## src/rtl/chipper_ejector.sv

```systemverilog
// CHIPPER ejection stage: pulls at most one locally addressed flit per cycle
// out of the four link inputs into a small FIFO, and registers everything
// else through to the injector stage.
module chipper_ejector #(
  parameter int ADDR_W   = 6,
  parameter int DATA_W   = 32,
  parameter int EJ_DEPTH = 4,
  parameter int CNT_W    = 3
) (
  input  logic              clk,
  input  logic              rst_n,
  input  logic [ADDR_W-1:0] node_id,
  input  logic              in_n_vld,
  input  logic              in_s_vld,
  input  logic              in_e_vld,
  input  logic              in_w_vld,
  input  logic [ADDR_W-1:0] in_n_addr,
  input  logic [ADDR_W-1:0] in_s_addr,
  input  logic [ADDR_W-1:0] in_e_addr,
  input  logic [ADDR_W-1:0] in_w_addr,
  input  logic [DATA_W-1:0] in_n_data,
  input  logic [DATA_W-1:0] in_s_data,
  input  logic [DATA_W-1:0] in_e_data,
  input  logic [DATA_W-1:0] in_w_data,
  output logic              out_n_vld,
  output logic              out_s_vld,
  output logic              out_e_vld,
  output logic              out_w_vld,
  output logic [ADDR_W-1:0] out_n_addr,
  output logic [ADDR_W-1:0] out_s_addr,
  output logic [ADDR_W-1:0] out_e_addr,
  output logic [ADDR_W-1:0] out_w_addr,
  output logic [DATA_W-1:0] out_n_data,
  output logic [DATA_W-1:0] out_s_data,
  output logic [DATA_W-1:0] out_e_data,
  output logic [DATA_W-1:0] out_w_data,
  output logic              ej_vld,
  output logic [ADDR_W-1:0] ej_addr,
  output logic [DATA_W-1:0] ej_data,
  input  logic              ej_rdy,
  output logic [CNT_W-1:0]  ej_count,
  output logic              ej_full
);

  localparam int PTR_W = (EJ_DEPTH > 1) ? $clog2(EJ_DEPTH) : 1;

  // Port index order N=0, S=1, E=2, W=3 everywhere below.
  logic [3:0]              in_vld;
  logic [3:0][ADDR_W-1:0]  in_addr;
  logic [3:0][DATA_W-1:0]  in_data;
  logic [3:0]              out_vld_q;
  logic [3:0][ADDR_W-1:0]  out_addr_q;
  logic [3:0][DATA_W-1:0]  out_data_q;

  assign in_vld  = {in_w_vld, in_e_vld, in_s_vld, in_n_vld};
  assign in_addr = {in_w_addr, in_e_addr, in_s_addr, in_n_addr};
  assign in_data = {in_w_data, in_e_data, in_s_data, in_n_data};

  assign out_n_vld  = out_vld_q[0];
  assign out_s_vld  = out_vld_q[1];
  assign out_e_vld  = out_vld_q[2];
  assign out_w_vld  = out_vld_q[3];
  assign out_n_addr = out_addr_q[0];
  assign out_s_addr = out_addr_q[1];
  assign out_e_addr = out_addr_q[2];
  assign out_w_addr = out_addr_q[3];
  assign out_n_data = out_data_q[0];
  assign out_s_data = out_data_q[1];
  assign out_e_data = out_data_q[2];
  assign out_w_data = out_data_q[3];

  logic [1:0]       rr;
  logic [3:0]       cand;
  logic [3:0]       gnt;
  logic [1:0]       gnt_idx;
  logic [1:0]       idx;
  logic             gnt_any;
  logic             eject_en;
  logic             push;
  logic             pop;
  logic [PTR_W-1:0] wr_ptr;
  logic [PTR_W-1:0] rd_ptr;
  logic [ADDR_W-1:0] mem_addr [EJ_DEPTH];
  logic [DATA_W-1:0] mem_data [EJ_DEPTH];

  // Eject enable uses registered occupancy only, so a same-cycle pop never
  // makes room for a push and ej_rdy stays off every combinational path.
  assign eject_en = !ej_full;

  // Per-port local-destination detection.
  always_comb begin
    cand = '0;
    for (int p = 0; p < 4; p++) begin
      cand[p] = in_vld[p] && (in_addr[p] == node_id);
    end
  end

  // Round-robin search starting at rr; first candidate wins.
  always_comb begin
    gnt     = '0;
    gnt_idx = rr;
    gnt_any = 1'b0;
    idx     = '0;
    for (int k = 0; k < 4; k++) begin
      idx = rr + 2'(k);
      if (!gnt_any && eject_en && cand[idx]) begin
        gnt_any = 1'b1;
        gnt_idx = idx;
      end
    end
    if (gnt_any) gnt[gnt_idx] = 1'b1;
  end

  assign push = gnt_any;
  assign pop  = ej_vld && ej_rdy;

  // Arbitration pointer moves just past the winner; holds otherwise.
  always_ff @(posedge clk or negedge rst_n) begin
    if (!rst_n) begin
      rr <= 2'd0;
    end else if (gnt_any) begin
      rr <= gnt_idx + 2'd1;
    end
  end

  // Pass-through stage; a local flit that was not granted is deflected.
  always_ff @(posedge clk or negedge rst_n) begin
    if (!rst_n) begin
      out_vld_q  <= '0;
      out_addr_q <= '0;
      out_data_q <= '0;
    end else begin
      for (int p = 0; p < 4; p++) begin
        out_vld_q[p]  <= in_vld[p] && !gnt[p];
        out_addr_q[p] <= in_addr[p];
        out_data_q[p] <= in_data[p];
      end
    end
  end

  // FIFO pointers and occupancy; power-of-two depth gives natural wrap.
  always_ff @(posedge clk or negedge rst_n) begin
    if (!rst_n) begin
      wr_ptr   <= '0;
      rd_ptr   <= '0;
      ej_count <= '0;
    end else begin
      if (push) wr_ptr <= wr_ptr + PTR_W'(1);
      if (pop)  rd_ptr <= rd_ptr + PTR_W'(1);
      if (push && !pop)      ej_count <= ej_count + CNT_W'(1);
      else if (pop && !push) ej_count <= ej_count - CNT_W'(1);
    end
  end

  // FIFO storage; contents are don't-care while empty, head output is masked.
  always_ff @(posedge clk) begin
    if (push) begin
      mem_addr[wr_ptr] <= in_addr[gnt_idx];
      mem_data[wr_ptr] <= in_data[gnt_idx];
    end
  end

  assign ej_vld  = (ej_count != '0);
  assign ej_full = (ej_count == CNT_W'(EJ_DEPTH));
  assign ej_addr = ej_vld ? mem_addr[rd_ptr] : '0;
  assign ej_data = ej_vld ? mem_data[rd_ptr] : '0;

endmodule

```

## config.mk

```make
export PLATFORM = asap7
export DESIGN_NAME = chipper_ejector
export DESIGN_NICKNAME = d
export VERILOG_FILES = /design/src/rtl/chipper_ejector.sv
export SDC_FILE = /design/constraint.sdc
export NUM_CORES = 1
export LEC_CHECK = 0
export BUFFER_PORTS_ARGS = -buffer_cell BUFx2_ASAP7_75t_R
export CAP_MARGIN = 20
export CORE_MARGIN = 1.5
export CORE_UTILIZATION = 50
export CORNER = WC
export DETAILED_ROUTE_END_ITERATION = 6
export GPL_TIMING_DRIVEN = 0
export PLACE_DENSITY = 0.72
export SLEW_MARGIN = 10
export SYNTH_ARGS = -nofsm -noshare
export SYNTH_HDL_FRONTEND = slang
export SYNTH_SLANG_ARGS = --single-unit
```

## constraint.sdc

```tcl
# times in ps, capacitances in fF
create_clock -name clk -period 813 [get_ports clk]
set_input_delay 243.9 -clock clk [delete_from_list [all_inputs] [get_ports clk]]
set_output_delay 243.9 -clock clk [all_outputs]
set_load 10 [all_outputs]
```

## asap7_excerpts/config.mk

```make
# From asap7/config.mk (excerpt)
# The design's config.mk overrides what is set with ?=.
export DONT_USE_CELLS          = *x1p*_ASAP7* *xp*_ASAP7*
export DONT_USE_CELLS          += SDF* ICG*
export IO_PLACER_H             ?= M4
export IO_PLACER_V             ?= M5
export MIN_ROUTING_LAYER       ?= M2
export MIN_CLK_ROUTING_LAYER   ?= M4
export MAX_ROUTING_LAYER       ?= M7
```

## asap7_excerpts/tech.lef

```lef
# From asap7/lef/asap7_tech_1x_201209.lef (excerpt)
LAYER M1
  TYPE ROUTING ;
  DIRECTION VERTICAL ;
  PITCH 0.036 ;
  WIDTH 0.018 ;
END M1
LAYER M2
  TYPE ROUTING ;
  DIRECTION HORIZONTAL ;
  WIDTH 0.018 ;
  PITCH 0.045 0.036 ;
END M2
LAYER M3
  TYPE ROUTING ;
  DIRECTION VERTICAL ;
  PITCH 0.036 ;
  WIDTH 0.018 ;
END M3
LAYER M4
  TYPE ROUTING ;
  DIRECTION HORIZONTAL ;
  PITCH 0.048 ;
  WIDTH 0.024 ;
END M4
LAYER M5
  TYPE ROUTING ;
  DIRECTION VERTICAL ;
  PITCH 0.048 ;
  WIDTH 0.024 ;
END M5
LAYER M6
  TYPE ROUTING ;
  DIRECTION HORIZONTAL ;
  PITCH 0.064 ;
  WIDTH 0.032 ;
END M6
LAYER M7
  TYPE ROUTING ;
  DIRECTION VERTICAL ;
  PITCH 0.064 ;
  WIDTH 0.032 ;
  TYPE ROUTING ;
  DIRECTION VERTICAL ;
END M7
# From asap7/lef/asap7sc7p5t_28_R_1x_220121a.lef (excerpt)
SITE asap7sc7p5t
  CLASS CORE ;
  SIZE 0.054 BY 0.270 ;
END asap7sc7p5t
```

## asap7_excerpts/setRC.tcl

```tcl
# From asap7/setRC.tcl (excerpt)
# kohm/um and fF/um, for estimates until the routed wires are extracted.
set_layer_rc -layer M2 -resistance 4.62311E-02 -capacitance 1.84542E-01
set_layer_rc -layer M3 -resistance 3.63251E-02 -capacitance 1.53955E-01
set_layer_rc -layer M4 -resistance 2.03083E-02 -capacitance 1.89434E-01
set_layer_rc -layer M5 -resistance 1.93005E-02 -capacitance 1.71593E-01
set_layer_rc -layer M6 -resistance 1.18619E-02 -capacitance 1.76146E-01
set_layer_rc -layer M7 -resistance 1.25311E-02 -capacitance 1.47030E-01
set_wire_rc -signal -resistance 3.23151E-02 -capacitance 1.73323E-01
set_wire_rc -clock -resistance 5.13971E-02 -capacitance 1.44549E-01
```

## asap7_excerpts/cells.lib

```liberty
/* An excerpt, not the whole library; the values are those that the flow read. It holds, for a
   selection of cell families, the type with the most total area after synthesis of the first run.
   It also covers part of the worst setup path after layout of the first run. Delay tables are given
   for some arcs of that path, cut to the rows and columns near its slews and loads. The other
   tables are samples, cut to their first index points. All files have the units and conditions of
   the first. Other cells, attributes and tables are omitted. */
/* asap7/lib/NLDM/asap7sc7p5t_AO_RVT_SS_nldm_211120.lib.gz */
library (asap7sc7p5t_AO_RVT_SS_nldm_211120) {
  delay_model : table_lookup;
  capacitive_load_unit (1,ff);
  leakage_power_unit : "1pW";
  time_unit : "1ps";
  voltage_unit : "1V";
  nom_temperature : 100;
  nom_voltage : 0.63;
  operating_conditions (PVT_0P63V_100C) {
    process : 1;
    temperature : 100;
    voltage : 0.63;
  }
  power_lut_template (power_template_7x7_x1) {
    variable_1 : input_transition_time;
    variable_2 : total_output_net_capacitance;
  }
  cell (AOI221x1_ASAP7_75t_R) {
    area : 0.20412;
    leakage_power () {
      value : 1776.63;
    }
    pin (Y) {
      direction : output;
      function : "(!A1 * !B1 * !C) + (!A1 * !B2 * !C) + (!A2 * !B1 * !C) + (!A2 * !B2 * !C)";
      max_capacitance : 46.08;
      internal_power () {
        related_pin : "C";
        when : "(!A1 * !A2 * !B1 * !B2)";
        rise_power (power_template_7x7_x1) {
          index_1 ("5, 10");
          index_2 ("0.72, 1.44");
          values ( \
            "0.162053, 0.1638", \
            "0.160864, 0.161477" \
          );
        }
      }
    }
    pin (A1) {
      direction : input;
      capacitance : 0.820883;
      rise_capacitance : 0.808829;
      fall_capacitance : 0.820883;
    }
    pin (A2) {
      direction : input;
      capacitance : 0.775728;
      rise_capacitance : 0.771825;
      fall_capacitance : 0.775728;
    }
    pin (B1) {
      direction : input;
      capacitance : 0.822134;
      rise_capacitance : 0.813827;
      fall_capacitance : 0.822134;
    }
    pin (B2) {
      direction : input;
      capacitance : 0.782233;
      rise_capacitance : 0.77932;
      fall_capacitance : 0.782233;
    }
    pin (C) {
      direction : input;
      capacitance : 0.816621;
      rise_capacitance : 0.816621;
      fall_capacitance : 0.814927;
    }
  }
}
/* asap7/lib/NLDM/asap7sc7p5t_INVBUF_RVT_SS_nldm_220122.lib.gz */
library (asap7sc7p5t_INVBUF_RVT_SS_nldm_211120) {
  lu_table_template (delay_template_7x7_x1) {
    variable_1 : input_net_transition;
    variable_2 : total_output_net_capacitance;
  }
  cell (BUFx3_ASAP7_75t_R) {
    area : 0.08748;
    pin (Y) {
      direction : output;
      function : "A";
      max_capacitance : 92.16;
      timing () {
        related_pin : "A";
        timing_sense : positive_unate;
        timing_type : combinational;
        cell_fall (delay_template_7x7_x1) {
          index_1 ("20, 40");
          index_2 ("2.88, 5.76, 11.52, 23.04");
          values ( \
            "33.4763, 39.1304, 49.1311, 68.0859", \
            "40.4033, 46.0787, 56.0753, 74.8951" \
          );
        }
      }
    }
    pin (A) {
      direction : input;
      capacitance : 0.587707;
      rise_capacitance : 0.587656;
      fall_capacitance : 0.587707;
    }
  }
  cell (BUFx4f_ASAP7_75t_R) {
    area : 0.11664;
    pin (Y) {
      direction : output;
      function : "A";
      max_capacitance : 184.32;
      timing () {
        related_pin : "A";
        timing_sense : positive_unate;
        timing_type : combinational;
        cell_fall (delay_template_7x7_x1) {
          index_1 ("20, 40, 80");
          index_2 ("5.76, 11.52, 23.04");
          values ( \
            "36.0107, 43.8242, 58.2815", \
            "42.9951, 50.8029, 65.0973", \
            "53.7715, 61.8424, 76.4233" \
          );
        }
      }
    }
    pin (A) {
      direction : input;
      capacitance : 0.948612;
      rise_capacitance : 0.948612;
      fall_capacitance : 0.947817;
    }
  }
  cell (INVx1_ASAP7_75t_R) {
    area : 0.04374;
    leakage_power () {
      value : 707.158;
    }
    pin (Y) {
      direction : output;
      function : "!A";
      max_capacitance : 46.08;
    }
    pin (A) {
      direction : input;
      capacitance : 0.578766;
      rise_capacitance : 0.578766;
      fall_capacitance : 0.578112;
    }
  }
}
/* asap7/lib/NLDM/asap7sc7p5t_OA_RVT_SS_nldm_211120.lib.gz */
library (asap7sc7p5t_OA_RVT_SS_nldm_211120) {
  lu_table_template (delay_template_7x7_x1) {
    variable_1 : input_net_transition;
    variable_2 : total_output_net_capacitance;
  }
  cell (OA211x2_ASAP7_75t_R) {
    area : 0.11664;
    pin (Y) {
      direction : output;
      function : "(A1 * B * C) + (A2 * B * C)";
      max_capacitance : 92.16;
      timing () {
        related_pin : "A2";
        timing_sense : positive_unate;
        timing_type : combinational;
        cell_fall (delay_template_7x7_x1) {
          index_1 ("40, 80");
          index_2 ("1.44, 2.88");
          values ( \
            "58.2497, 64.3504", \
            "70.5449, 76.6304" \
          );
        }
      }
    }
    pin (A1) {
      direction : input;
      capacitance : 0.452518;
      rise_capacitance : 0.450054;
      fall_capacitance : 0.452518;
    }
    pin (A2) {
      direction : input;
      capacitance : 0.481403;
      rise_capacitance : 0.481403;
      fall_capacitance : 0.480953;
    }
    pin (B) {
      direction : input;
      capacitance : 0.364942;
      rise_capacitance : 0.364942;
      fall_capacitance : 0.359935;
    }
    pin (C) {
      direction : input;
      capacitance : 0.375156;
      rise_capacitance : 0.375156;
      fall_capacitance : 0.368269;
    }
  }
}
/* asap7/lib/NLDM/asap7sc7p5t_SEQ_RVT_SS_nldm_220123.lib */
library (asap7sc7p5t_SEQ_RVT_SS_nldm_220123) {
  lu_table_template (delay_template_7x7) {
    variable_1 : input_net_transition;
    variable_2 : total_output_net_capacitance;
  }
  power_lut_template (passive_power_template_7x1) {
    variable_1 : input_transition_time;
  }
  cell (DFFASRHQNx1_ASAP7_75t_R) {
    area : 0.37908;
    leakage_power () {
      value : 4004.39;
    }
    pin (QN) {
      direction : output;
      function : "IQN";
      max_capacitance : 46.08;
      timing () {
        related_pin : "CLK";
        timing_sense : non_unate;
        timing_type : rising_edge;
        cell_fall (delay_template_7x7) {
          index_1 ("20, 40");
          index_2 ("0.72, 1.44, 2.88");
          values ( \
            "85.879, 95.2297, 109.433", \
            "92.7843, 102.134, 116.347" \
          );
        }
      }
    }
    pin (CLK) {
      direction : input;
      capacitance : 0.433982;
      rise_capacitance : 0.433982;
      fall_capacitance : 0.433396;
      internal_power () {
        when : "(!D * !RESETN * !SETN * !QN)";
        rise_power (passive_power_template_7x1) {
          index_1 ("5, 10, 20");
          values ( \
            "0.212268, 0.210696, 0.208206" \
          );
        }
      }
    }
    pin (D) {
      direction : input;
      capacitance : 0.527811;
      rise_capacitance : 0.527811;
      fall_capacitance : 0.521693;
    }
    pin (RESETN) {
      direction : input;
      capacitance : 0.704025;
      rise_capacitance : 0.704025;
      fall_capacitance : 0.701066;
    }
    pin (SETN) {
      direction : input;
      capacitance : 1.02641;
      rise_capacitance : 1.02641;
      fall_capacitance : 1.0259;
    }
    ff (IQN,IQNN) {
      clear : "!SETN";
      clocked_on : "CLK";
      next_state : "!D";
      preset : "!RESETN";
    }
  }
}
/* asap7/lib/NLDM/asap7sc7p5t_SIMPLE_RVT_SS_nldm_211120.lib.gz */
library (asap7sc7p5t_SIMPLE_RVT_SS_nldm_211120) {
  cell (AND2x2_ASAP7_75t_R) {
    area : 0.08748;
    leakage_power () {
      value : 2258.46;
    }
    pin (Y) {
      direction : output;
      function : "(A * B)";
      max_capacitance : 92.16;
    }
    pin (A) {
      direction : input;
      capacitance : 0.447496;
      rise_capacitance : 0.447496;
      fall_capacitance : 0.437154;
    }
    pin (B) {
      direction : input;
      capacitance : 0.490388;
      rise_capacitance : 0.489888;
      fall_capacitance : 0.490388;
    }
  }
}
```

# Word-level counts from Yosys, hierarchy flattened
# Memory sizes are Yosys's and may differ from the RTL's.
# Index checks and enable logic that the tools add are counted.
# word_totals
n_memories	2
word_cells	93
reg_bits	165
ram_bits	152
in_bits	165
# mem_list
name	words	word_bits	read_ports	rd_clocked_by_memory_dff	wr	line	rtl
mem_data	4	32	1	0	1	84	logic [DATA_W-1:0] mem_data [EJ_DEPTH];
mem_addr	4	6	1	0	1	83	logic [ADDR_W-1:0] mem_addr [EJ_DEPTH];
# classes
muxes	28
eq_ne	5
magnitude_cmp	6
addsub	8
reduce_logical	31
# op_table
cell	n
$bmux W32 S2	1
$mux W32	2
$eq A6 B6 Y1	4
$logic_and A1 B1 Y1	19
$lt A2 B3 Y1 const B	5
$bmux W6 S2	1
$mux W6	2
$mux W1	11
$logic_not A1 Y1	10
$add A2 B1 Y2 const B	4
$bmux W1 S2	4
$mux W2	3
$mux W3	2
$add A2 B2 Y2 const B	2
$mux W4	1
$add A3 B1 Y3 const B	1
$eq A3 B3 Y1 const B	1
$reduce_bool A3 Y1	1
$sub A3 B1 Y3 const B	1
$demux W1 S2	1
$ge A2 B1 Y1 const B	1
$reduce_bool A2 Y1	1

# Longest topological paths before layout
# Gate-level depths: netlist of the first run.
# logic_depth
depth_word	25
depth_mapped	12

# Least setup slack after synthesis of the first run
# OpenSTA, ideal clock, no wires.
# synth_timing
path_kind	input-to-reg
start	input port node_id[1]
end	memory mem_data[2][11]
path_slack_ps	58.7
setup_time_ps	29.9
cell_stages	11
t_arrival_ps	724.4
path_cell_list	XNOR2x2 -> AND4x2 -> AND3x4 -> OA31x2 -> NOR2x1 -> AO32x1 -> XNOR2x2 -> NOR2x2 -> BUFx3 -> BUFx6f -> AOI221x1
# synth_between
elab_chain_len	20
word_cells_on_any_way	37
# synth_lines
item	line	rtl
start: declaration	12	input logic [ADDR_W-1:0] node_id,
$eq A6 B6 Y1	94	cand[p] = in_vld[p] && (in_addr[p] == node_id);
$logic_and A1 B1 Y1	94	
$bmux W1 S2	106	if (!gnt_any && eject_en && cand[idx]) begin
$mux W1 (not written as such)	106	
$logic_and A1 B1 Y1	106	
$mux W1	106	
$logic_not A1 Y1	106	
$logic_and A1 B1 Y1 (2 in a row)	106	
$mux W1	106	
$logic_not A1 Y1	106	
$logic_and A1 B1 Y1 (2 in a row)	106	
$mux W1	106	
$logic_not A1 Y1	106	
$logic_and A1 B1 Y1 (2 in a row)	106	
$mux W2 or $mux W1 (tied branches)	106	
$bmux W32 S2 or $mux W1 (tied branches)	159, 157	
$mux W32 (not written as such) or $mux W1 (tied branches)	159	mem_data[wr_ptr] <= in_data[gnt_idx];
end: declaration	84	
# Parallel ways exist; a longest one is shown, timed or not. The select of a mux whose other input is x is not followed.

# Final worst setup path of the first run
# layout_timing
start	register rd_ptr[0]
end	output port ej_data[2]
# layout_between
elab_chain_len	2
# layout_lines
item	line	rtl
start: declaration	82	logic [PTR_W-1:0] rd_ptr;
start signal: assignment	149	if (pop) rd_ptr <= rd_ptr + PTR_W'(1);
$mem_v2 Z4 W32	n/a	
$mux W32	166	assign ej_data = ej_vld ? mem_data[rd_ptr] : '0;
end: declaration	39	output logic [DATA_W-1:0] ej_data,
# No other way between the ends.

# Use of the excerpt's cells after synthesis of the first run
# synth_cell_usage
cell	n	total_area_um2
DFFASRHQNx1	165	62.548
AOI221x1	152	31.026
AND2x2	158	13.822
INVx1	242	10.585
OA211x2	76	8.865
BUFx3	14	1.225
BUFx4f	1	0.117
types not in the excerpt (36)	625	95.324
total	1433	223.511

# Cell delays on the worst setup path of the routed design of the first run
# With extracted wires. A load is pins plus wire; the timer also models wire resistance, so a delay can differ from the table's value at that load.
# layout_launch
path_kind	reg-to-output
launch_clock_arrival_ps	149.0
# layout_arcs
cell	arc	edges	input_wire_delay_ps	in_slew_ps	fanout	output_load_fF	cell_delay_ps
DFFASRHQNx1	CLK to QN	rise to fall	0.0	24.0	1	0.65	86.4
BUFx3	A to Y	fall to fall	0.0	33.3	10	8.02	46.9
BUFx4f	A to Y	fall to fall	1.8	36.4	10	10.61	47.1
BUFx2	A to Y	fall to fall	0.9	36.8	10	6.70	53.1
OA211x2	A2 to Y	fall to fall	0.2	42.4	1	0.58	55.4
OA21x2	A2 to Y	fall to fall	0.0	19.9	1	1.80	41.4
BUFx2	A to Y	fall to fall	0.5	19.9	1	10.19	56.0
# layout_path_end
t_arrival_ps	539.9
required_ps	569.1
path_slack_ps	29.2

==> flow_metrics.tcl, run 1 <==
set metrics [dict create \
    startpoint_type "flip-flop" \
    status "finished clean" \
    coreArea_sq_um 439 \
    cell_internal_pwr_mw 1.14 \
    critical_path.max_fanout 10 \
    grt_overflow 0 \
    finClkSkew_ps 11.0 \
    area_growth_pct 22.6 \
    top_layer "M5" \
    diodes 0 \
    drive_gt1_share_pct 45.2 \
    grt_max_degree 63 \
    ant_nets 0 \
    first_global_vias 14720 \
    m3_length_mm 2.70 \
    synthCells 1433 \
    min_to "out_n_data[28]" \
    leakagePower_nw 2740 \
    p_comb_share_pct 58.9 \
    cts_buffers 40 \
    hold_violations 0 \
    synth_seq_area_share_pct 47.8 \
    routed_via_density 7.21 \
    required_ps 569 \
    initial_core_util_pct 50.9 \
    ys.flop_type "DFFASRHQNx1" \
    drt_iter0_markers 293 \
    seq_area_sq_um 107 \
    rsz0062_at_grt "no" \
    min_path_type "in -> reg" \
    utilization_pct 62.4 \
    final_common_cell "BUFx2" \
    irDropWorstVdd_v 0.00297 \
    p_sw_share_pct 45.3 \
    pre_cts_slack_ps -66.6 \
    synth_seq_cells 317 \
    reg2reg_depth 10 \
    synth_warnings 1 \
    clock-sinks 317 \
    drv_slew 0 \
    multi_input_area_sq_um 95.7 \
    cts_buffer_depth 3 \
    syn_area_sq_um 224 \
    reg2reg_setup_slack_ps 115 \
    dpl.hpwl_mm 4.55 \
    max-cap-violations 0 \
    hold_path_depth 1 \
    gp_congestion 0.575 \
    period_share_pct 96.4 \
    synth_top_area_share_pct 28.0 \
    netlist-cell-type-count 43 \
    wirelength_mm 5.87 \
    drc_errors 0 \
    end_kind "output pin" \
    finalSetupViolCount 0 \
    setup_slack_ps 29.2 \
    power.density_nw_per_um2 7610 \
    htreeDepth 2 \
    timing.rr.end "mem_data[1][31]" \
    ios 364 \
    cts_tree "built" \
    max_freq_mhz 1280 \
    tightest_slew_ps 144 \
    clkLatencyLatePin_ps 147 \
    min_from "in_n_data[28]" \
    clkSlewWorstSetupHoldPaths_ps 24 \
    min_period_ps 784 \
    r2r-start "rr[1]" \
    yosys-top-cells-area "DFFASRHQNx1, DFFHQNx1, AOI221x1, AND2x2, INVx1" \
    most-common-layout-cells "BUFx2, INVx1, DFFASRHQNx1, TIEHIx1, AND2x2" \
    layout.nets 2170 \
    power_frac_clock_pct 15.6 \
    dieWidth_microns 24.1 \
    grt_pass1_wl_mm 8.66 \
    die_area_sq_um 583 \
    cp.arrival_ps 540 \
    wl_per_cell_microns 2.68 \
    root_buffer "BUFx4" \
    synth.largest_area_cell "DFFASRHQNx1" \
    die_h_microns 24.1 \
    m4_length_microns 776 \
    vias 15803 \
    slew_headroom_pct 55.1 \
    nFillCells 2290 \
    m2_length_mm 2.13 \
    switchingPower_uw 945 \
    grt_util_all_layers_pct 11.8 \
    crit_type "reg -> out" \
    synthArstFlopShare_pct 52.1 \
    fp-row-count 77 \
    drtPass1Iterations 4 \
    avgSynthCellArea_sq_um 0.156 \
    seqPwrFrac_pct 25.5 \
    cts_hold_buf 0 \
    io_buffers 363 \
]
-- timing repair --
action,in CTS,in global routing
setup buffers,1,1
pin swaps,0,0
setup endpoints to repair,37,37
resized for setup,7,11
-- cells in the mapped netlist, types with 2 or more instances --
master and instances:
AND2x2 158, AND3x1 8, AND3x2 2, AND3x4 2
AND4x1 2, AND4x2 2, AO21x1 4, AO32x1 2
AOI21x1 41, AOI221x1 152, BUFx2 58, BUFx3 14
BUFx6f 31, DFFASRHQNx1 165, DFFHQNx1 152, INVx1 242
NAND2x1 79, NAND3x1 2, NOR2x1 8, NOR2x2 9
OA211x2 76, OA21x2 83, OA31x2 3, OAI21x1 41
OR2x2 3, OR2x6 2, OR3x1 43, OR3x2 2
OR5x1 2, XNOR2x1 5, XNOR2x2 28
-- power groups by stage --
stage,Sequential [mW],Clock (mW),Combinational (mW)
detailed placement,0.543,0,1.22
CTS,0.533,0.327,1.23
global placement,0.543,0,1.22
finish,0.533,0.325,1.23
floorplan,0.538,0,0.994
global route,0.538,0.342,1.28
-- routing by layer --
| metal | vias up | track usage (%) |
|---|---|---|
| M1 | 5829 | - |
| M2 | 8686 | 26.1 |
| M3 | 1060 | 23.0 |
| M4 | 228 | 6.06 |
| M5 | 0 | 3.22 |
| M6 | 0 | 0 |
| M7 | - | 0 |
-- metrics by stage --
| step | std cells | cell area [sq um] | hold WS (ps) | total power, mW | TNS [ps] |
|---|---|---|---|---|---|
| 6_report | 2191 | 274 | 97.0 | 2.09 | 0 |
| 5_1_grt | 2191 | 274 | 77.6 | 2.16 | 0 |
| 4_1_cts | 2190 | 274 | 87.7 | 2.09 | 0 |
| 3_5_place_dp | 2116 | 263 | 101 | 1.77 | -7540 |
| 3_3_place_gp | 2114 | 262 | 100 | 1.76 | -6563 |
| 2_1_floorplan | 1597 | 231 | 98.9 | 1.53 | 0 |
-- area by class of cell --
| class | instances | share of cell area (%) |
|---|---|---|
| buffer | 104 | 3.82 |
| clock buffer | 71 | 3.95 |
| clock inverter | 3 | 0.0692 |
| inverter | 243 | 3.88 |
| multi-input combinational | 767 | 34.9 |
| sequential | 317 | 39.0 |
| tap | 154 | 1.64 |
| tie | 165 | 2.63 |
| timing repair buffer | 367 | 10.1 |
-- logic make-up after synthesis --
family | synth area share, %
AND/OR/NAND/NOR | 13.5
XOR/XNOR | 2.40
buffers and inverters | 9.39
flip-flops | 47.8
AO/OA/AOI/OAI | 26.9
other | 0.0196
-- state kept, by name, summed over array words and instances (netlist names), 24 cells and up --
signal      count
out_s_data     32
out_e_data     32
out_n_data     32
mem_data      128
mem_addr       24
out_w_data     32
-- how the worst max path moves through the flow --
stage | cells past startpoint | slack [ps] | endpoint | start
floorplan | 11 | 59 | mem_data[2][11] | node_id[1]
global placement | 11 | -61 | mem_data[2][31] | node_id[3]
detailed placement | 11 | -67 | mem_data[1][31] | node_id[4]
CTS | 6 | 0.8 | ej_data[4] | rd_ptr[0]
global route | 6 | 0.7 | ej_data[2] | rd_ptr[0]
finish | 6 | 29 | ej_data[2] | rd_ptr[0]
-- critical path: stages (launching register included) --
cell and delay [ps]:
DFFASRHQNx1 86, BUFx3 47, BUFx4f 47, BUFx2 53
OA211x2 55, OA21x2 41, BUFx2 56
Power figures use the tool's default switching activity.
==> run 2, diff against run 1 <==
--- a/config.mk
+++ b/config.mk
@@ -5,14 +5,17 @@
 export SDC_FILE = /design/constraint.sdc
 export NUM_CORES = 1
 export LEC_CHECK = 0
+export ABC_CLOCK_PERIOD_IN_PS = 813
 export BUFFER_PORTS_ARGS = -buffer_cell BUFx2_ASAP7_75t_R
 export CAP_MARGIN = 20
+export CELL_PAD_IN_SITES_DETAIL_PLACEMENT = 0
+export CELL_PAD_IN_SITES_GLOBAL_PLACEMENT = 2
 export CORE_MARGIN = 1.5
-export CORE_UTILIZATION = 50
+export CORE_UTILIZATION = 38
 export CORNER = WC
 export DETAILED_ROUTE_END_ITERATION = 6
 export GPL_TIMING_DRIVEN = 0
-export PLACE_DENSITY = 0.72
+export PLACE_DENSITY = 0.8
 export SLEW_MARGIN = 10
 export SYNTH_ARGS = -nofsm -noshare
 export SYNTH_HDL_FRONTEND = slang
==> run 2 against run 1 <==
Effect of this change:
- combinational power about the same
- routed wire length increased by 6.9%
- clock power decreased by 8.6%
- power decreased by 1.0%
- die area increased by 27%
- sequential power about the same
- fmax decreased by 0.51%
- sequential share of layout area increased by 0.24 points
- via count decreased by 1.6%
- flip-flop and latch count unchanged
- highest routed layer unchanged
==> flow_metrics.tcl, run 2 (same netlist as run 1, synthesis figures left out) <==
set metrics [dict create \
    wirelength_mm 6.27 \
    cp.arrival_ps 544 \
    min_path_type "reg -> reg" \
    drive_gt1_share_pct 44.2 \
    grt_pass1_wl_mm 8.96 \
    critical_path.max_fanout 10 \
    fp-row-count 89 \
    m4_length_microns 696 \
    die_h_microns 27.3 \
    ios 364 \
    layout.nets 2153 \
    io_buffers 363 \
    m3_length_mm 2.86 \
    grt_util_all_layers_pct 9.86 \
    vias 15555 \
    crit_type "reg -> out" \
    slew_headroom_pct 56.4 \
    hold_violations 0 \
    area_growth_pct 21.9 \
    clkSlewWorstSetupHoldPaths_ps 24 \
    gp_congestion 0.576 \
    cts_buffers 21 \
    drv_slew 0 \
    die_area_sq_um 743 \
    drc_errors 0 \
    tightest_slew_ps 139 \
    coreArea_sq_um 581 \
    min_period_ps 788 \
    ant_nets 0 \
    placed_cells 2140 \
    root_buffer "BUFx8" \
    clock-sinks 317 \
    largest_reg_flops 128 \
    diodes 0 \
    drtPass1Iterations 4 \
    routed_via_density 7.13 \
    final_common_cell "BUFx2" \
    clkLatencyLatePin_ps 132 \
    cts_tree "built" \
    pre_cts_slack_ps -75.5 \
    max_freq_mhz 1270 \
    leakagePower_nw 2710 \
    htreeDepth 1 \
    dieWidth_microns 27.3 \
    drt_iter0_markers 268 \
    end_kind "output pin" \
    m2_length_mm 2.46 \
    grt_overflow 0 \
    regMostFlops "mem_data" \
    finClkSkew_ps 13.6 \
    final-instance-count-excl-fill 2181 \
    status "finished clean" \
    finalSetupViolCount 0 \
    irDropWorstVdd_v 0.00233 \
    max-cap-violations 0 \
    utilization_pct 46.8 \
    cts_hold_buf 0 \
    startpoint_type "flip-flop" \
    most-common-layout-cells "BUFx2, INVx1, DFFASRHQNx1, TIEHIx1, AND2x2" \
    rsz0062_at_grt "no" \
    period_share_pct 96.9 \
    first_global_vias 14506 \
    required_ps 569 \
    dpl.hpwl_mm 4.84 \
    nFillCells 2966 \
    wl_per_cell_microns 2.88 \
    hold_ws_ps 101 \
    initial_core_util_pct 38.4 \
    grt_max_degree 61 \
    power.density_nw_per_um2 7580 \
    cts_buffer_depth 3 \
    setup_slack_ps 25.2 \
]
==> run 2: metrics by stage <==
| step | total power [mW] | setup TNS (ps) | area [sq um] |
|---|---|---|---|
| after global placement | 1.77 | -8241 | 262 |
| after floorplan | 1.53 | 0 | 231 |
| after detailed placement | 1.78 | -8863 | 263 |
| final | 2.06 | 0 | 272 |
| after global routing | 2.14 | 0 | 272 |
| after CTS | 2.08 | 0 | 272 |
==> run 2: timing repair <==
action                     CTS  global route
setup buffers                1             2
resized for setup            1             2
setup endpoints to repair    9            37
==> run 2: path summary, 6_finish.rpt <==
path / startpoint / end / slack [ps] / cells past startpoint
min in group asynchronous: rst_n / out_e_data[9] / 112 / 1
worst max register to register: rr[1] / mem_data[2][27] / 102 / 10
worst min-delay path: mem_data[1][30] / mem_data[1][30] / 101 / 2
worst min register to register: mem_data[1][30] / mem_data[1][30] / 101 / 2
max in group asynchronous: rst_n / out_n_data[22] / 527 / 2
worst max-delay path: ej_count[2] / ej_data[23] / 25 / 6
==> run 2: area by class of cell <==
cell class,instances,area (sq um),share of cell area (%)
buffer,105,10.4,3.82
clock buffer,29,7.76,2.85
clock inverter,9,1.02,0.375
inverter,243,10.6,3.91
multi-input combinational,767,95.6,35.1
sequential,317,107,39.2
tap,178,5.19,1.91
tie,165,7.22,2.65
timing repair buffer,368,27.7,10.2
==> run 2: routing by layer <==
metal / vias to the layer above / part of all wire (%) / global-route usage, %
M7: - / 0 / 0
M1: 5779 / - / -
M4: 205 / 11 / 4.31
M5: 0 / 4.1 / 2.20
M6: 0 / 0 / 0
M3: 907 / 46 / 19.2
M2: 8664 / 39 / 22.7
==> run 2: critical path, cell delays in order (launching register included) <==
cell	delay, ps
DFFASRHQNx1	109
INVx1	40
OR2x2	53
BUFx3	50
BUFx3	54
OA21x2	40
BUFx2	58
==> run 2: report_power, final <==
part | internal [mW] | switching (mW)
sequential | 0.487 | 0.0447
combinational | 0.452 | 0.781
clock | 0.161 | 0.136
total | 1.10 | 0.961
==> run 3, diff against run 2 <==
--- a/config.mk
+++ b/config.mk
@@ -10,6 +10,7 @@
 export CAP_MARGIN = 20
 export CELL_PAD_IN_SITES_DETAIL_PLACEMENT = 0
 export CELL_PAD_IN_SITES_GLOBAL_PLACEMENT = 2
+export CORE_ASPECT_RATIO = 0.5
 export CORE_MARGIN = 1.5
 export CORE_UTILIZATION = 38
 export CORNER = WC
==> run 3 against run 2 <==
Effect of this change:
- die area is 1.2% higher
- power is 2.0% lower
- via count is 0.75% higher
- clock skew is 0.18 ps higher
- routed wire length is 2.7% lower
- setup slack worse by 2.5 ps
- largest cell class unchanged
- highest routed layer unchanged
==> flow_metrics.tcl, run 3 (same netlist as run 1, synthesis figures left out) <==
set metrics [dict create \
    initial_core_util_pct 38.4 \
    grt_pass1_wl_mm 8.80 \
    max_freq_mhz 1270 \
    drtPass1Iterations 4 \
    layout.nets 2149 \
    drt_iter0_markers 240 \
    cp_num_cells 6 \
    hold_violations 0 \
    max-cap-violations 0 \
    required_ps 569 \
    dpl_cell_area_sq_um 263 \
    finClkSkew_ps 13.8 \
    irDropWorstVdd_v 0.00276 \
    cp_cell_sequence "BUFx2 -> BUFx3 -> BUFx2 -> OA211x2 -> OA21x2 -> BUFx2" \
    clock-sinks 317 \
    min_to "mem_data[1][17]" \
    first_global_vias 14435 \
    finalSetupViolCount 0 \
    totalPowerFinal_mw 2.02 \
    ant_nets 0 \
    die_area_sq_um 752 \
    cp_num_buf_inv 4 \
    clkLatencyLatePin_ps 128 \
    wirelength_mm 6.10 \
    wl_per_cell_microns 2.83 \
    startpoint_type "flip-flop" \
    end_kind "output pin" \
    reg2reg_depth 11 \
    tightest_slew_ps 172 \
    ios 364 \
    cts_buffer_depth 3 \
    power.density_nw_per_um2 7490 \
    cts_buffers 18 \
    reg2reg_setup_slack_ps 114 \
    hold_path_depth 2 \
    timing.rr.end "mem_data[3][23]" \
    crit_type "reg -> out" \
    fp-row-count 63 \
    cpMostUsedCell "BUFx2" \
    final-instance-count-excl-fill 2154 \
    final_common_cell "BUFx2" \
    area_growth_pct 20.9 \
    coreArea_sq_um 582 \
    largest_reg_flops 128 \
    drv_slew 0 \
    drive_gt1_share_pct 44.0 \
    root_buffer "BUFx8" \
    routed_via_density 7.28 \
    diodes 0 \
    grt_overflow 0 \
    cp.arrival_ps 546 \
    period_share_pct 97.2 \
    utilization_pct 46.4 \
    fin_area_sq_um 270 \
    cts_hold_buf 0 \
    clkSlewWorstSetupHoldPaths_ps 25 \
    min_path_type "reg -> reg" \
    dieWidth_microns 37.3 \
    grt_max_degree 60 \
    slew_headroom_pct 46.3 \
    critPathTopFamily "buffers and inverters" \
    most-common-layout-cells "BUFx2, INVx1, DFFASRHQNx1, TIEHIx1, AND2x2" \
    die_h_microns 20.1 \
    drc_errors 0 \
    dpl.hpwl_mm 4.66 \
    regMostFlops "mem_data" \
    rsz0062_at_grt "no" \
    io_buffers 363 \
    slowest_delay_ps 85 \
    min_from "mem_data[1][17]" \
    critical_path.max_fanout 10 \
    r2r-start "rr[0]" \
    vias 15672 \
    gp_congestion 0.572 \
    htreeDepth 1 \
    status "finished clean" \
    cp_slowest_cell "DFFASRHQNx1" \
    grt_util_all_layers_pct 9.49 \
    min_period_ps 790 \
    placed_cells 2120 \
    leakagePower_nw 2680 \
    cts_tree "built" \
]
==> run 3: cell count changes in the layout (fill, tap and decap cells not counted), moves of 2 or more <==
cell | previous run | this run
BUFx16f | 18 | 16
BUFx8 | 6 | 4
INVx3 | 5 | 2
BUFx3 | 17 | 19
BUFx4f | 5 | 3
==> run 3: per-stage QoR <==
| stage | TNS [ps] | hold WS [ps] | setup WS, ps |
|---|---|---|---|
| 2_1_floorplan | 0 | 98.9 | 58.7 |
| 3_3_place_gp | -7079 | 100 | -53.2 |
| 3_5_place_dp | -7525 | 101 | -57.1 |
| 4_1_cts | 0 | 101 | 2.34 |
| 5_1_grt | 0 | 103 | 1.31 |
| 6_report | 0 | 100 | 22.7 |
==> run 3: how the worst max path moves through the flow <==
| stage | slack, ps | from | end |
|---|---|---|---|
| floorplan | 59 | node_id[1] | mem_data[2][11] |
| global placement | -53 | node_id[4] | mem_data[2][20] |
| detailed placement | -57 | node_id[5] | mem_data[1][31] |
| CTS | 2 | ej_count[1] | ej_data[22] |
| global route | 1 | rd_ptr[0] | ej_addr[3] |
| finish | 23 | rd_ptr[0] | ej_addr[4] |
==> run 3: tightest hold or removal path, delay by kind of cell (launching register included) <==
| family | cells | cell delay, ps |
|---|---|---|
| compound gates | 1 | 14 |
| simple gates | 1 | 31 |
| flops | 1 | 76 |
==> run 3: where the power goes <==
part / switching (mW) / internal [mW] / total, mW
sequential: 0.0443 / 0.487 / 0.532
clock: 0.129 / 0.135 / 0.264
combinational: 0.774 / 0.452 / 1.23
total: 0.947 / 1.07 / 2.02
==> run 3: area by class of cell <==
| cell class | count | area [sq um] |
|---|---|---|
| Fill cell | 3107 | 312 |
| Sequential cell | 317 | 107 |
| Multi-Input combinational cell | 767 | 95.6 |
| Timing Repair Buffer | 367 | 27.6 |
| Inverter | 243 | 10.6 |
| Buffer | 105 | 10.4 |
| Tie cell | 165 | 7.22 |
| Clock buffer | 27 | 6.65 |
| Tap cell | 158 | 4.61 |
| Clock inverter | 5 | 0.642 |
==> run 3: timing repair <==
| item | CTS | global route |
|---|---|---|
| setup buffers | 1 | 1 |
| gates resized for setup | 1 | 2 |
| endpoints found under the setup margin | 9 | 37 |
| pin swaps | 0 | 0 |
==> run 3: routing by layer <==
layer  vias up  global-route usage (%)  wire length [microns]
M2        8789                    21.6                   2460
M5           0                    3.78                    457
M3         770                    18.8                   2830
M1        5769                       -                      -
M7           -                       0                      0
M4         344                    2.22                    356
M6           0                       0                      0
